$ cat src/rtl/fsm_serial_feeder.sv
// Parallel-to-serial feeder for the sequence-detector FSM: accepts words over
// valid/ready, shifts them out one bit per clock on w, with optional idle gaps.
module fsm_serial_feeder #(
  parameter int WIDTH     = 8,
  parameter bit MSB_FIRST = 1'b1,
  parameter int GAP       = 0,
  parameter int CNT_W     = 16
) (
  input  logic             clk,
  input  logic             reset,
  input  logic [WIDTH-1:0] din,
  input  logic             din_valid,
  output logic             din_ready,
  output logic             w,
  output logic             w_valid,
  output logic             busy,
  output logic [CNT_W-1:0] word_count
);

  localparam int BW = (WIDTH > 1) ? $clog2(WIDTH) : 1;

  typedef enum logic [1:0] {
    ST_IDLE  = 2'd0,
    ST_SHIFT = 2'd1,
    ST_GAP   = 2'd2
  } state_t;

  state_t           state_q, state_d;
  logic [WIDTH-1:0] shift_q, shift_d;
  logic [BW-1:0]    bit_cnt_q, bit_cnt_d;
  logic [7:0]       gap_cnt_q, gap_cnt_d;
  logic [CNT_W-1:0] word_count_q, word_count_d;
  logic             w_q, w_d;
  logic             w_valid_q, w_valid_d;
  logic             busy_q, busy_d;
  logic             ready_state;
  logic             accept;
  logic             load;

  // Ready is held low while reset is asserted even though it is decoded from state.
  always_comb begin
    ready_state = 1'b0;
    case (state_q)
      ST_IDLE:  ready_state = 1'b1;
      ST_SHIFT: ready_state = (bit_cnt_q == '0) && (GAP == 0);
      ST_GAP:   ready_state = (gap_cnt_q == 8'd0);
      default:  ready_state = 1'b0;
    endcase
    din_ready = reset & ready_state;
    accept    = din_valid & din_ready;
  end

  always_comb begin
    state_d      = state_q;
    shift_d      = shift_q;
    bit_cnt_d    = bit_cnt_q;
    gap_cnt_d    = gap_cnt_q;
    word_count_d = word_count_q;
    load         = 1'b0;

    case (state_q)
      ST_IDLE: begin
        if (accept) load = 1'b1;
      end
      ST_SHIFT: begin
        shift_d   = MSB_FIRST ? (shift_q << 1) : (shift_q >> 1);
        bit_cnt_d = bit_cnt_q - BW'(1);
        if (bit_cnt_q == '0) begin
          bit_cnt_d = '0;
          if (word_count_q != {CNT_W{1'b1}}) word_count_d = word_count_q + CNT_W'(1);
          if (GAP > 0) begin
            gap_cnt_d = 8'(GAP - 1);
            state_d   = ST_GAP;
          end else if (accept) begin
            load = 1'b1;
          end else begin
            state_d = ST_IDLE;
          end
        end
      end
      ST_GAP: begin
        gap_cnt_d = gap_cnt_q - 8'd1;
        if (gap_cnt_q == 8'd0) begin
          gap_cnt_d = 8'd0;
          if (accept) load = 1'b1;
          else        state_d = ST_IDLE;
        end
      end
      default: begin
        state_d   = ST_IDLE;
        shift_d   = '0;
        bit_cnt_d = '0;
        gap_cnt_d = 8'd0;
      end
    endcase

    if (load) begin
      shift_d   = din;
      bit_cnt_d = BW'(WIDTH - 1);
      state_d   = ST_SHIFT;
    end

    // Outputs are precomputed from next state so they come straight from flops.
    w_valid_d = (state_d == ST_SHIFT);
    busy_d    = (state_d != ST_IDLE);
    w_d       = w_valid_d & (MSB_FIRST ? shift_d[WIDTH-1] : shift_d[0]);
  end

  always_ff @(posedge clk or negedge reset) begin
    if (!reset) begin
      state_q      <= ST_IDLE;
      shift_q      <= '0;
      bit_cnt_q    <= '0;
      gap_cnt_q    <= 8'd0;
      word_count_q <= '0;
      w_q          <= 1'b0;
      w_valid_q    <= 1'b0;
      busy_q       <= 1'b0;
    end else begin
      state_q      <= state_d;
      shift_q      <= shift_d;
      bit_cnt_q    <= bit_cnt_d;
      gap_cnt_q    <= gap_cnt_d;
      word_count_q <= word_count_d;
      w_q          <= w_d;
      w_valid_q    <= w_valid_d;
      busy_q       <= busy_d;
    end
  end

  assign w          = w_q;
  assign w_valid    = w_valid_q;
  assign busy       = busy_q;
  assign word_count = word_count_q;

endmodule

$ cat config.mk
export PLATFORM = ihp-sg13g2
export DESIGN_NAME = fsm_serial_feeder
export DESIGN_NICKNAME = d
export VERILOG_FILES = /design/src/rtl/fsm_serial_feeder.sv
export SDC_FILE = /design/constraint.sdc
export NUM_CORES = 1
export LEC_CHECK = 0
export ABC_CLOCK_PERIOD_IN_PS = 1100
export BUFFER_PORTS_ARGS = -buffer_cell sg13g2_buf_4
export CAP_MARGIN = 25
export CORE_MARGIN = 35
export CORE_UTILIZATION = 51
export DETAILED_ROUTE_END_ITERATION = 10
export PLACE_DENSITY = 0.79
export SLEW_MARGIN = 15
export SYNTH_ARGS = -nofsm -noshare
export SYNTH_HDL_FRONTEND = slang
export SYNTH_SLANG_ARGS = --single-unit
$ cat constraint.sdc
create_clock -name clk -period 1.1 [get_ports clk]
set_input_delay 0.22 -clock clk [delete_from_list [all_inputs] [get_ports clk]]
set_output_delay 0.22 -clock clk [all_outputs]
set_load 0.03 [all_outputs]
Word-level counts from Yosys, hierarchy flattened --
Index checks and enable logic that the tools add are counted.
Operators by class: add/subtract/negate cells 3, multipliers 0, div/mod/pow operators 0, magnitude comparators 0, eq/ne operators 5, shifts and indexed selects 0, muxes and demuxes 17, bitwise logic cells 3, reduce and logical (&&, ||, !) cells 7
Operator list (number):
- case mux 8 bit (2 select lines) | 2
- adder 16 x 1 -> 16 bit (second input constant) | 1
- 2-to-1 mux 8 bit | 2
- != test 16 bit (second input constant) | 1
- logical NOT 8 bit | 1
- 2-to-1 mux 2 bit | 4
- subtractor 8 x 1 -> 8 bit (second input constant) | 1
- 2-to-1 mux 3 bit | 2
- case mux 1 bit (3 select lines) | 2
- case mux 2 bit (3 select lines) | 1
- case mux 3 bit (2 select lines) | 1
- == test 2 x 1 -> 1 bit (second input constant) | 2
- OR reduction 2 bit | 2
- AND 1 bit | 3
- logical NOT 3 bit | 1
- 2-to-1 mux 1 bit | 3
- AND reduction 3 bit | 1
- subtractor 3 x 1 -> 3 bit (second input constant) | 1
- == test 2 bit (second input constant) | 1
- logical NOT 2 bit | 1
- != test 2 x 1 -> 1 bit (second input constant) | 1
- nonzero test 2 bit | 1
Word-level totals: bits in registers 40, latch bits 0, bits in writable memories 0, memory bits (read-only) 0, bits of input ports 11, output and inout bits 20, word-level logic and storage cells 44, memories 0

Depth between registers and ports, before layout --
Gate-level depths: netlist of the first run.
depth in word-level cells 10, mapped depth 7, mapped depth without buffers 5

Worst setup path after synthesis of the first run --
OpenSTA, ideal clock, no wires.
path kind register -> register, start point reg w_valid (netlist name), end point reg word_count_q[14], in the netlist word_count[14], setup time 0.123 ns, arrival 1.086 ns, required time 0.977 ns, slack -0.109 ns, cell stages (with the launch flop) 6, buffers on the path 1, period minus slack after synthesis 1.209 ns, path through dfrbpq_1 nor2b_2 and4_1 buf_1 and4_1 mux2_1
RTL lines:
- end signal, assigned | RTL line 124 | word_count_q <= word_count_d;
- end, declared | RTL line 32 | logic [CNT_W-1:0] word_count_q, word_count_d;

Worst setup path after layout of the first run --
start point reg gap_cnt_q[1], end point out din_ready
Between the ends: cells in the longest elaborated chain, start to end 3
Ends and longest elaborated chain:
- start, declared | RTL line 31 | logic [7:0] gap_cnt_q, gap_cnt_d;
- start signal, assigned | RTL line 123 | gap_cnt_q <= gap_cnt_d;
- logical NOT 8 bit | RTL line 46 | ST_GAP: ready_state = (gap_cnt_q == 8'd0);
- case mux 1 bit (3 select lines) | RTL line 43 | case (state_q)
- AND 1 bit | RTL line 49 | din_ready = reset & ready_state;
- end, declared | RTL line 13 | output logic din_ready,
Every way passes these cells.

==> impl_summary.txt, run 1 <==
----------------------------------------------------
[Status]
  Outcome ... complete, but fails checks
  Failing checks ... setup timing

[Power]
  Sw Ratio ... 23.4%
  P_leak ... 163 nW
  Clk network pwr share ... 16.4%
  Total power ... 4.11 mW
  Sw power ... 960 uW
  Power density over the cells ... 944 nW/um2
  Combinational group share of total power ... 25.9%
  Int Pwr ... 3.15 mW
  Seq pwr share ... 57.7%
  IR drop worst, VDD ... 5.83 mV

[Detailed routing]
  Per-cell via count in the routed design ... 5.67
  DRT antenna net count ... 0
  DR DRC count ... 0
  Detailed router's first-iteration violation count ... 58
  Wire per inst ... 23.3 um
  Routed wire length ... 6350 um
  First-pass DRT Iterations ... 4
  Via total after detailed routing ... 1,543
  DR WL Metal4 ... 45 um
  Routed wire length on Metal3 ... 2500 um
  DRT Metal2 WL ... 3800 um

[Placed design]
  Worst setup timing slack at the placement stage ... 0.00641 ns
  Count of buffers from port buffering ... 30
  Dpl cell area ... 4090 um2
  Routability congestion estimate ... 0.504
  Dpl hpwl ... 5070 um

[Setup path]
  Top fanout value on the critical path ... 2
  Crit. End Element ... output pin
  Worst setup path category ... flop to output pin
  Nature of the critical path startpoint ... flop
  Critical path data arrival time ... 0.98 ns
  Required time of the critical path ... 0.88 ns

[Floorplan]
  Tapcell count ... 0
  Placeable Area ... 6520 um2
  Starting density of the core ... 53.2%
  Die span in x ... 152 um
  Area of the die ... 23,200 um2
  Number of top-level design ports ... 31
  Number of rows created at floorplan ... 21
  Die Span Y ... 152 um

[Global routing]
  Combined global-route utilization of all metal layers ... 3.70%
  Largest net degree at the start of global routing ... 9
  Antenna violations before repair ... 0
  Via count of the first global-routing pass ... 1,569
  Global-route congestion overflow total ... 0
  First-pass GRT wire length ... 9980 um

[Logic synthesis]
  Mux contribution to synthesized area ... 4.92%
  Synth Warn # ... 1
  Cell Area, Synth ... 3470 um2
  Synthesized Nets ... 198
  Main combinational cell family by area after synthesis ... simple AND/OR/NAND/NOR gates
  Post-synthesis compound-gate area fraction ... 8.42%
  Count of state elements after synthesis ... 38
  Fraction of the mapped netlist area in simple logic gates ... 23.5%
  Xor and xnor area share after synthesis ... 4.60%
  Number of unique standard cell types used by synthesis ... 28
  Synthesized netlist cell count ... 187
  Share of the yosys chip area belonging to registers ... 53.7%
  Post-Synthesis Mean Instance Area ... 18.5 um2

[Clocking]
  Clock latency reported for the late side of the worst-skew pair ... 0.22 ns
  Clock net sink count ... 38
  Clk pin slew, worst setup/hold paths ... 0.04 ns
  Clock tree root buffer cell ... sg13g2_buf_4
  CTS tree ... built
  # H-tree levels ... 3
  Buffers from clock root to sink, at most ... 2
  CTS buffer count ... 9

[Layout]
  Area of all placed cells without fillers ... 4350 um2
  Fraction of layout cells with a size suffix above 1 ... 22.4%
  Final core utilization ... 66.8%
  Number of nets in the layout ... 278
  Most common cell after layout, fill and taps aside ... sg13g2_buf_1
  Number of antenna cells inserted ... 0
  Synthesis-to-layout area growth ... 25.4%
  Highest-count cells in the layout ignoring fill and taps ... 46 x sg13g2_buf_1, 39 x sg13g2_buf_4, 30 x sg13g2_dfrbpq_1, 17 x sg13g2_o21ai_1, 14 x sg13g2_nand2_1

[STA]
  Fin Clk Skew ... 0.00769 ns
  Unrepaired setup endpoints after global routing ... yes
  Number of pins with negative max-slew slack in the final report ... 0
  Worst Max-Slew Pin Slew ... 0.309 ns
  Final hold violations ... 0
  Final setup violation count ... 9
  Post-route worst setup slack ... -0.104 ns
  Number of max-fanout violations in the final report ... 0
  Tcrit/Tclk final ... 109%
  Fmax achieved ... 0.831 GHz
  Time the worst path needs with I/O delays and setup ... 1.20 ns
  Max-slew headroom at the worst pin ... 87.7%

[Worst hold path]
  Min-delay worst type ... primary input to async pin

[Run]
  Max-cap violation count ... 0

----------------------------------------------------
==> registers in the layout (all words and copies together), names as in the netlist <==
name and cells:
state_q 1, shift_q 7, w 1, gap_cnt_q 8, word_count 16, busy 1
bit_cnt_q 3, w_valid 1
==> final timing paths <==
path	from	cells after the start	slack, ns	end
min in group clk	din[6]	2	0.19	shift_q[6]
worst max-delay path	gap_cnt_q[1]	4	-0.10	din_ready
worst min register to register	word_count[5]	1	0.30	word_count[5]
worst min-delay path	reset	1	0.18	gap_cnt_q[7]
worst max register to register	bit_cnt_q[1]	6	-0.05	shift_q[5]
max in group asynchronous	reset	3	0.42	word_count[7]
==> power by group through the flow <==
stage | Sequential (mW) | Clock (mW) | Combinational [mW]
2_1_floorplan | 2.49 | 0 | 0.611
3_3_place_gp | 2.38 | 0 | 1.03
3_5_place_dp | 2.39 | 0 | 1.05
4_1_cts | 2.37 | 0.687 | 1.07
5_1_grt | 2.39 | 0.753 | 1.15
6_report | 2.37 | 0.674 | 1.06
==> metrics by stage <==
stage / instances / hold slack [ns] / TNS (ns)
2_1_floorplan: 187 / 0.264 / -0.0149
3_3_place_gp: 252 / 0.286 / 0
3_5_place_dp: 252 / 0.287 / 0
4_1_cts: 270 / 0.172 / -0.177
5_1_grt: 272 / 0.157 / -1.13
6_report: 272 / 0.181 / -0.417
==> routing by layer <==
metal	global-route usage (%)	vias to the layer above	share of wire, %
Metal5	0	-	0
Metal3	5.58	9	39
Metal2	9.67	686	60
Metal4	0	0	0.71
Metal1	-	848	-
==> critical path, stage by stage (launching register included) <==
cell	delay [ns]
sg13g2_dfrbpq_1	0.18
sg13g2_or4_1	0.22
sg13g2_o21ai_1	0.12
sg13g2_and3_1	0.16
sg13g2_buf_8	0.09
==> Yosys cell counts <==
| cell type | count | area (um2) |
|---|---|---|
| sg13g2_a21o_1 | 8 | 102 |
| sg13g2_a21oi_1 | 4 | 36.3 |
| sg13g2_and2_1 | 6 | 54.4 |
| sg13g2_and3_1 | 3 | 38.1 |
| sg13g2_and4_1 | 3 | 43.5 |
| sg13g2_buf_1 | 3 | 21.8 |
| sg13g2_buf_16 | 1 | 45.4 |
| sg13g2_buf_4 | 1 | 14.5 |
| sg13g2_buf_8 | 2 | 47.2 |
| sg13g2_dfrbpq_1 | 38 | 1860 |
| sg13g2_inv_1 | 7 | 38.1 |
| sg13g2_mux2_1 | 5 | 90.7 |
| sg13g2_mux2_2 | 4 | 79.8 |
| sg13g2_nand2_1 | 14 | 102 |
| sg13g2_nand2b_1 | 9 | 81.6 |
| sg13g2_nand3_1 | 8 | 72.6 |
| sg13g2_nand4_1 | 8 | 87.1 |
| sg13g2_nor2_1 | 11 | 79.8 |
| sg13g2_nor2b_1 | 7 | 63.5 |
| sg13g2_nor2b_2 | 1 | 12.7 |
| sg13g2_nor3_1 | 8 | 72.6 |
| sg13g2_nor4_1 | 3 | 32.7 |
| sg13g2_nor4_2 | 1 | 21.8 |
| sg13g2_o21ai_1 | 17 | 154 |
| sg13g2_or3_1 | 2 | 25.4 |
| sg13g2_or4_1 | 2 | 29.0 |
| sg13g2_xnor2_1 | 9 | 131 |
| sg13g2_xor2_1 | 2 | 29.0 |
==> cell type report <==
class	instances	area, um2
Fill cell	326	2170
Sequential cell	38	1880
Multi-Input combinational cell	135	1460
Timing Repair Buffer	76	793
Clock buffer	14	167
Inverter	7	38.1
Clock inverter	2	10.9
==> what timing repair did <==
item,in CTS,in global routing
setup buffers,3,3
endpoints found under the hold margin,0,0
setup endpoints to repair,3,26
hold buffers,0,0
cloned,0,0
gates resized for setup,2,9
pin swaps,3,5
==> logic make-up after synthesis <==
| family | count (synthesis) |
|---|---|
| compound gates | 29 |
| flops | 38 |
| mux | 9 |
| buf+inv | 14 |
| simple gates | 86 |
| xor+xnor | 11 |
(Power assumes the default switching activity.)
==> run 2: changes to the inputs <==
BUFFER_PORTS_ARGS = -buffer_cell sg13g2_buf_2   (was -buffer_cell sg13g2_buf_4)
==> run 2 against run 1 <==
  * The run still ends with setup timing unresolved
  * Cell area shrank 4.4%
  * Via count about the same
  * Sequential share of layout area grew 1.8 points
  * Wire length increased by 1.3%
  * Die area unchanged
  * First-iteration DRC count is 76% higher
  * Critical path type unchanged
==> impl_summary.txt, run 2 (synthesized netlist as in run 1, its figures left out) <==
----------------------------------------------------
[Setup path]
  Largest delay share family, worst path ... simple AND/OR/NAND/NOR gates
  Top fanout value on the critical path ... 2 (unchanged)
  Critical-path cell list ... or4_1, o21ai_1, and3_1, buf_8
  Nature of the critical path startpoint ... flop
  Required time of the critical path ... 0.88 ns (about the same)
  Crit. End Element ... output pin
  Slowest cell on the critical path ... sg13g2_or4_1
  Worst setup path category ... flop to output pin
  Critical path data arrival time ... 1.03 ns (+0.05 ns)
  Combined buffer and inverter count along the critical path ... 1 (unchanged)
  Largest stage delay on the critical path ... 0.22 ns (about the same)

[Power]
  Power density over the cells ... 980 nW/um2 (+3.8%)
  IR drop worst, VDD ... 9.03 mV (+55%)
  P_leak ... 172 nW (+5.5%)
  Total power ... 4.07 mW (-0.79%)

[Floorplan]
  Placeable Area ... 6520 um2 (unchanged)
  Tapcell count ... 0 (unchanged)
  Die Span Y ... 152 um (unchanged)
  Area of the die ... 23,200 um2 (unchanged)
  Number of top-level design ports ... 31 (unchanged)
  Die span in x ... 152 um (unchanged)
  Number of rows created at floorplan ... 21 (unchanged)
  Starting density of the core ... 53.2% (unchanged)

[Layout]
  Area taken by flip-flops and latches ... 1870 um2 (-0.29%)
  Post-route insts no fill ... 268 (-1.5%)
  Number of antenna cells inserted ... 0 (unchanged)
  Fraction of layout cells with a size suffix above 1 ... 21.6% (-0.78 points)
  Number of flip-flops under the largest register name ... 16 (unchanged)
  Most common cell after layout, fill and taps aside ... sg13g2_buf_1
  Number of nets in the layout ... 274 (-1.4%)
  Synthesis-to-layout area growth ... 19.9%
  Highest-count cells in the layout ignoring fill and taps ... 43 x sg13g2_buf_1, 33 x sg13g2_dfrbpq_1, 31 x sg13g2_buf_2, 17 x sg13g2_o21ai_1, 11 x sg13g2_nand2_1
  Multi-input gate area ... 1450 um2 (-0.74%)
  Final core utilization ... 63.8% (-2.9 points)
  Fillers ... 330 (+1.2%)

[STA]
  Fin Clk Skew ... 0.00928 ns (+0.00159 ns)
  Max-slew headroom at the worst pin ... 90.7% (+3.0 points)
  Post-route worst setup slack ... -0.148 ns (-0.0449 ns)
  Time the worst path needs with I/O delays and setup ... 1.25 ns (+0.0449 ns)
  Number of pins with negative max-slew slack in the final report ... 0 (unchanged)
  Final-layout worst hold slack ... 0.191 ns (+0.0101 ns)
  Number of max-fanout violations in the final report ... 0 (unchanged)
  Fmax achieved ... 0.801 GHz (-3.6%)
  Worst Max-Slew Pin Slew ... 0.234 ns (-0.0752 ns)
  Final setup violation count ... 14 (+5)
  Final hold violations ... 0 (unchanged)
  Tcrit/Tclk final ... 113% (+4.1 points)
  Unrepaired setup endpoints after global routing ... yes

[Clocking]
  Clock tree root buffer cell ... sg13g2_buf_4
  CTS buffer count ... 9 (unchanged)
  Clock net sink count ... 38 (unchanged)
  # H-tree levels ... 3 (unchanged)
  Clk pin slew, worst setup/hold paths ... 0.04 ns (about the same)
  Clock latency reported for the late side of the worst-skew pair ... 0.22 ns (about the same)
  Buffers from clock root to sink, at most ... 2 (unchanged)
  Cts hold-fix bufs ... 0 (unchanged)
  CTS tree ... built

[Detailed routing]
  Wire per inst ... 24.0 um (+2.8%)
  Routed wire length ... 6430 um (+1.3%)
  Highest Signal Layer ... Metal4
  Detailed router's first-iteration violation count ... 102 (+76%)
  Routed wire length on Metal3 ... 2610 um (+4.4%)
  DR WL Metal4 ... 162 um (+260%)
  Via total after detailed routing ... 1,544 (+0.065%)
  DRT antenna net count ... 0 (unchanged)
  DR DRC count ... 0 (unchanged)
  First-pass DRT Iterations ... 4 (unchanged)
  DRT Metal2 WL ... 3660 um (-3.8%)
  Per-cell via count in the routed design ... 5.76 (+1.6%)

[Placed design]
  Count of buffers from port buffering ... 30 (unchanged)
  Routability congestion estimate ... 0.504 (about the same)
  Worst setup timing slack at the placement stage ... -0.00245 ns (-0.00886 ns)
  Cell count after placement ... 248 (-1.6%)
  Dpl hpwl ... 5130 um (+1.2%)

[Global routing]
  Global-route congestion overflow total ... 0 (unchanged)
  Largest net degree at the start of global routing ... 9 (unchanged)
  First-pass GRT wire length ... 9760 um (-2.2%)
  Antenna violations before repair ... 0 (unchanged)
  Via count of the first global-routing pass ... 1,480 (-5.7%)
  Combined global-route utilization of all metal layers ... 3.70% (-0.0041 points)

[Status]
  Failing checks ... setup timing
  Outcome ... complete, but fails checks

[Worst hold path]
  Min-delay worst type ... primary input to flop

[Run]
  Max-cap violation count ... 0 (unchanged)

----------------------------------------------------
==> run 2: cell count changes in the layout (fill, tap and decap cells not counted), sizes merged <==
| cell | previous run | this run |
|---|---|---|
| buf | 90 | 86 |
==> run 2: metrics by stage <==
| stage | TNS, ns | cell area, um2 |
|---|---|---|
| 2_1_floorplan | -0.0149 | 3480 |
| 3_3_place_gp | 0 | 3910 |
| 3_5_place_dp | -0.00245 | 3910 |
| 4_1_cts | -0.381 | 4140 |
| 5_1_grt | -1.90 | 4160 |
| 6_report | -0.869 | 4160 |
==> run 2: worst reg2reg max path: stages (launching register included) <==
cell and delay [ns]:
sg13g2_dfrbpq_1 0.18, sg13g2_or4_1 0.23, sg13g2_o21ai_1 0.13, sg13g2_buf_1 0.10
sg13g2_nand4_1 0.14, sg13g2_buf_2 0.14, sg13g2_mux2_2 0.15
==> run 2: repair_timing <==
action	CTS	global route
setup endpoints to repair	3	25
setup buffers	4	2
gates resized for setup	6	2
pin swaps	4	5
endpoints found under the hold margin	0	0
==> run 2: metal layers <==
layer | GRT usage [%] | vias up
Metal1 | - | 848
Metal2 | 9.87 | 671
Metal4 | 0 | 0
Metal5 | 0 | -
Metal3 | 5.40 | 25
==> run 2: worst paths after layout <==
kind                                from              to  slack [ns]  cells past startpoint
max in group asynchronous          reset  word_count[12]        0.42                      3
hold / removal                    din[7]               w        0.19                      3
min in group asynchronous          reset      shift_q[0]        0.36                      2
hold reg to reg            word_count[5]   word_count[5]        0.29                      1
setup reg to reg            gap_cnt_q[1]      shift_q[1]       -0.08                      6
setup / recovery            gap_cnt_q[1]       din_ready       -0.15                      4
==> run 2: layout make-up <==
class | count | share of cell area (%)
flip-flops and latches | 38 | 45.0
multi-input cells | 135 | 34.9
repair buffers | 72 | 14.9
clock buffers | 14 | 4.01
inverters | 7 | 0.916
clock inverters | 2 | 0.262
==> run 2: where the power goes <==
group / total [mW] / switching [mW] / internal (mW)
Sequential: 2.36 / 0.102 / 2.26
Clock: 0.683 / 0.327 / 0.356
Combinational: 1.03 / 0.543 / 0.487
Total: 4.07 / 0.972 / 3.10
==> run 3: changes to the inputs <==
ABC_AREA = 1   (was default)
PLACE_DENSITY = 0.78   (was 0.79)
==> run 3 against run 2 <==
  * The run still ends with setup timing unresolved
  * First-iteration DRC count rose by 7.8%
  * Setup slack got worse by 0.17 ns
  * Total power rose by 4.2%
  * Critical path depth rose by 6
  * Register-to-register slack got worse by 0.24 ns
  * Critical path type is now flop to flop
  * Largest cell class unchanged
==> impl_summary.txt, run 3 <==
----------------------------------------------------
[Status]
  Outcome ... complete, but fails checks
  Failing checks ... setup timing

[Layout]
  Number of flip-flops under the largest register name ... 16 (unchanged)
  Synthesis-to-layout area growth ... 32.7%
  Fraction of layout cells with a size suffix above 1 ... 31.2% (+9.5 points)
  Fillers ... 317 (-3.9%)
  Multi-input gate area ... 1550 um2 (+6.5%)
  Area taken by flip-flops and latches ... 1920 um2 (+2.6%)
  Most common cell after layout, fill and taps aside ... sg13g2_buf_1
  Number of antenna cells inserted ... 0 (unchanged)
  Highest-count cells in the layout ignoring fill and taps ... 55 x sg13g2_buf_1, 34 x sg13g2_dfrbpq_1, 34 x sg13g2_buf_2, 33 x sg13g2_nand2_2, 30 x sg13g2_inv_1
  Number of nets in the layout ... 347 (+27%)
  Post-route insts no fill ... 340 (+27%)

[Floorplan]
  Die Span Y ... 154 um (+0.70%)
  Placeable Area ... 6590 um2 (+1.2%)
  Area of the die ... 23,600 um2 (+1.4%)
  Number of rows created at floorplan ... 21 (unchanged)
  Number of top-level design ports ... 31 (unchanged)
  Die span in x ... 154 um (+0.70%)
  Starting density of the core ... 54.0% (+0.76 points)
  Tapcell count ... 0 (unchanged)

[Worst hold path]
  End point of the worst hold path ... shift_q[0]
  Instance count along the most critical hold path ... 3 (unchanged)
  Min-delay src ... din[0]
  Min-delay worst type ... primary input to flop

[Clocking]
  Clock latency reported for the late side of the worst-skew pair ... 0.22 ns (about the same)
  CTS tree ... built
  CTS buffer count ... 9 (unchanged)
  # H-tree levels ... 3 (unchanged)
  Clk pin slew, worst setup/hold paths ... 0.05 ns (about the same)
  Clock net sink count ... 39 (+2.6%)
  Clock tree root buffer cell ... sg13g2_buf_4
  Cts hold-fix bufs ... 0 (unchanged)
  Buffers from clock root to sink, at most ... 2 (unchanged)

[Setup path]
  Largest delay share family, worst path ... simple AND/OR/NAND/NOR gates
  Endpoint of the worst-slack reg-to-reg timing path ... word_count[5]
  Worst flop-to-flop path startpoint ... word_count[1]
  Slowest cell on the critical path ... sg13g2_dfrbpq_2
  Setup slack of the worst register-to-register path ... -0.32 ns (-0.24 ns)
  Combined buffer and inverter count along the critical path ... 1 (unchanged)
  Worst setup path category ... flop to flop
  Required time of the critical path ... 1.21 ns (+0.33 ns)
  Nature of the critical path startpoint ... flop
  Depth of the worst register-to-register path ... 10 (+4)
  Top fanout value on the critical path ... 8 (+6)
  Critical-path cell list ... nand2_2, nor3_2, nand4_1, nor3_2, nand3_1, nor3_2, nand3_1, buf_2, nand3_1, nand2_2
  Largest stage delay on the critical path ... 0.19 ns (-0.03 ns)
  Critical path data arrival time ... 1.52 ns (+0.49 ns)
  Crit. End Element ... flop

[Logic synthesis]
  Share of the yosys chip area belonging to registers ... 53.7% (about the same)
  Dominant cell by count in the synthesized netlist ... sg13g2_nand2_1
  Post-Synthesis Mean Instance Area ... 15.0 um2 (-19%)
  Synth Warn # ... 1 (unchanged)
  Number of unique standard cell types used by synthesis ... 21 (-25%)
  Post-synth top cells ... 56 x sg13g2_nand2_1, 39 x sg13g2_dfrbpq_1, 30 x sg13g2_inv_1, 29 x sg13g2_nand3_1, 23 x sg13g2_o21ai_1
  Biggest area contributors in the synthesized netlist ... sg13g2_dfrbpq_1 54%, sg13g2_nand2_1 11%, sg13g2_nand3_1 7.4%
  Cell type contributing the most total cell area after synthesis ... sg13g2_dfrbpq_1
  Cell Area, Synth ... 3560 um2 (+2.6%)
  Count of state elements after synthesis ... 39 (+2.6%)
  Synthesized netlist cell count ... 237 (+27%)
  Area share of the leading cell type in the synthesized netlist ... 53.7% (about the same)
  Most frequently used flop master after synthesis ... sg13g2_dfrbpq_1
  Synthesized Nets ... 248 (+25%)

[STA]
  Tcrit/Tclk final ... 129% (+15 points)
  Final hold violations ... 0 (unchanged)
  Time the worst path needs with I/O delays and setup ... 1.42 ns (+0.167 ns)
  Unrepaired setup endpoints after global routing ... yes
  Final-layout worst hold slack ... 0.171 ns (-0.0202 ns)
  Worst Max-Slew Pin Slew ... 0.228 ns (-0.00607 ns)
  Number of max-fanout violations in the final report ... 0 (unchanged)
  Final setup violation count ... 37 (+23)
  Number of pins with negative max-slew slack in the final report ... 0 (unchanged)
  Fmax achieved ... 0.706 GHz (-12%)
  Accumulated negative setup slack ... -8.38 ns (-7.51 ns)
  Post-route worst setup slack ... -0.316 ns (-0.167 ns)
  Fin Clk Skew ... 0.00798 ns (-0.00130 ns)
  Max-slew headroom at the worst pin ... 90.9% (+0.24 points)

[Power]
  Power density over the cells ... 899 nW/um2 (-8.2%)
  Total power ... 4.25 mW (+4.2%)
  Sw power ... 1.11 mW (+15%)
  Sw Ratio ... 26.2% (+2.4 points)
  IR drop worst, VDD ... 14.2 mV (+58%)
  Combinational group share of total power ... 27.5% (+2.2 points)
  Int Pwr ... 3.13 mW (+0.92%)
  Clk network pwr share ... 16.1% (-0.7 points)
  P_leak ... 147 nW (-15%)
  Seq pwr share ... 56.5% (-1.5 points)

[Detailed routing]
  DR WL Metal4 ... 165 um (+1.9%)
  DRT antenna net count ... 0 (unchanged)
  Wire per inst ... 21.8 um (-9.0%)
  Per-cell via count in the routed design ... 5.40 (-6.3%)
  Routed wire length ... 7430 um (+15%)
  First-pass DRT Iterations ... 4 (unchanged)
  DRT Metal2 WL ... 3940 um (+7.7%)
  DR DRC count ... 0 (unchanged)
  Routed wire length on Metal3 ... 3320 um (+27%)
  Detailed router's first-iteration violation count ... 110 (+7.8%)
  Via total after detailed routing ... 1,835 (+19%)

[Global routing]
  First-pass GRT wire length ... 11,200 um (+15%)
  Via count of the first global-routing pass ... 1,841 (+24%)
  Metal3 layer usage reported by global route ... 6.74% (+1.3 points)
  Largest net degree at the start of global routing ... 9 (unchanged)
  Global routing Metal2 resource utilization ... 9.98% (+0.11 points)
  Global route hottest layer ... Metal2
  Metal4 layer usage reported by global route ... 0% (unchanged)
  Global-route congestion overflow total ... 0 (unchanged)
  Antenna violations before repair ... 0 (unchanged)
  Combined global-route utilization of all metal layers ... 4.10% (+0.40 points)

[Placed design]
  Count of buffers from port buffering ... 30 (unchanged)
  Cell count after placement ... 318 (+28%)
  Dpl hpwl ... 5500 um (+7.1%)
  Routability congestion estimate ... 0.503 (-0.16%)

[Run]
  Max-cap violation count ... 0 (unchanged)

----------------------------------------------------
## run 3: cell types whose count changed in the layout (fill, tap and decap cells not counted), moves of 12 or more
cell,change
sg13g2_inv_1,+21
sg13g2_nand2_2,+30
sg13g2_nand2_1,+15
sg13g2_nand3_1,+21
sg13g2_buf_1,+12
## run 3: kinds of logic (layout without fill, tap and decap cells)
family | count (synthesis) | after routing | share of synthesized area, %
flops | 39 | 39 | 53.7
simple gates | 121 | 121 | 28.0
buf+inv | 37 | 140 | 6.88
compound gates | 32 | 32 | 8.16
xor+xnor | 8 | 8 | 3.26
## run 3: worst max path at each step
stage	depth (start not counted)	startpoint	endpoint	slack, ns
2_1_floorplan	12	word_count[0]	word_count[5]	-0.54
3_3_place_gp	10	word_count[3]	word_count[5]	-0.23
4_1_cts	10	word_count[1]	word_count[5]	-0.34
6_report	10	word_count[1]	word_count[5]	-0.32
3_5_place_dp	10	word_count[1]	word_count[5]	-0.36
5_1_grt	10	word_count[1]	word_count[8]	-0.48
## run 3: layout make-up
cell class | instances | share of cell area (%)
multi-input cells | 161 | 32.8
clock inverters | 1 | 0.115
clock buffers | 14 | 3.54
inverters | 31 | 3.88
flip-flops and latches | 39 | 40.7
repair buffers | 94 | 19.0
## run 3: stage by stage
stage	instance area (um2)	setup slack (ns)	util [%]
after global routing	4720	-0.482	71.6
after floorplan	3600	-0.537	-
final	4720	-0.316	71.6
after global placement	4270	-0.235	64.8
after detailed placement	4270	-0.359	64.8
after CTS	4640	-0.341	70.4
## run 3: timing repair
item,CTS,global route
endpoints found under the setup margin,36,38
pin swaps,12,7
gates cloned,0,0
gates resized for setup,37,14
setup buffers,6,2
## run 3: power groups by stage
stage	logic, mW	clock network (mW)	registers (mW)
final	1.17	0.683	2.40
after detailed placement	1.03	0	2.42
after global placement	0.986	0	2.41
after CTS	1.14	0.696	2.40
after global routing	1.27	0.747	2.41
after floorplan	0.487	0	2.54
## run 3: worst reg2reg max path: stages (launching register included)
cell,delay (ns)
sg13g2_dfrbpq_2,0.19
sg13g2_nand2_2,0.07
sg13g2_nor3_2,0.09
sg13g2_nand4_1,0.16
sg13g2_nor3_2,0.13
sg13g2_nand3_1,0.14
sg13g2_nor3_2,0.10
sg13g2_nand3_1,0.15
sg13g2_buf_2,0.15
sg13g2_nand3_1,0.07
sg13g2_nand2_2,0.06
## run 3: per-layer routing
metal / vias to the layer above / part of all wire [%]
Metal5: - / 0
Metal4: 0 / 2.2
Metal3: 33 / 45
Metal2: 811 / 53
Metal1: 991 / -
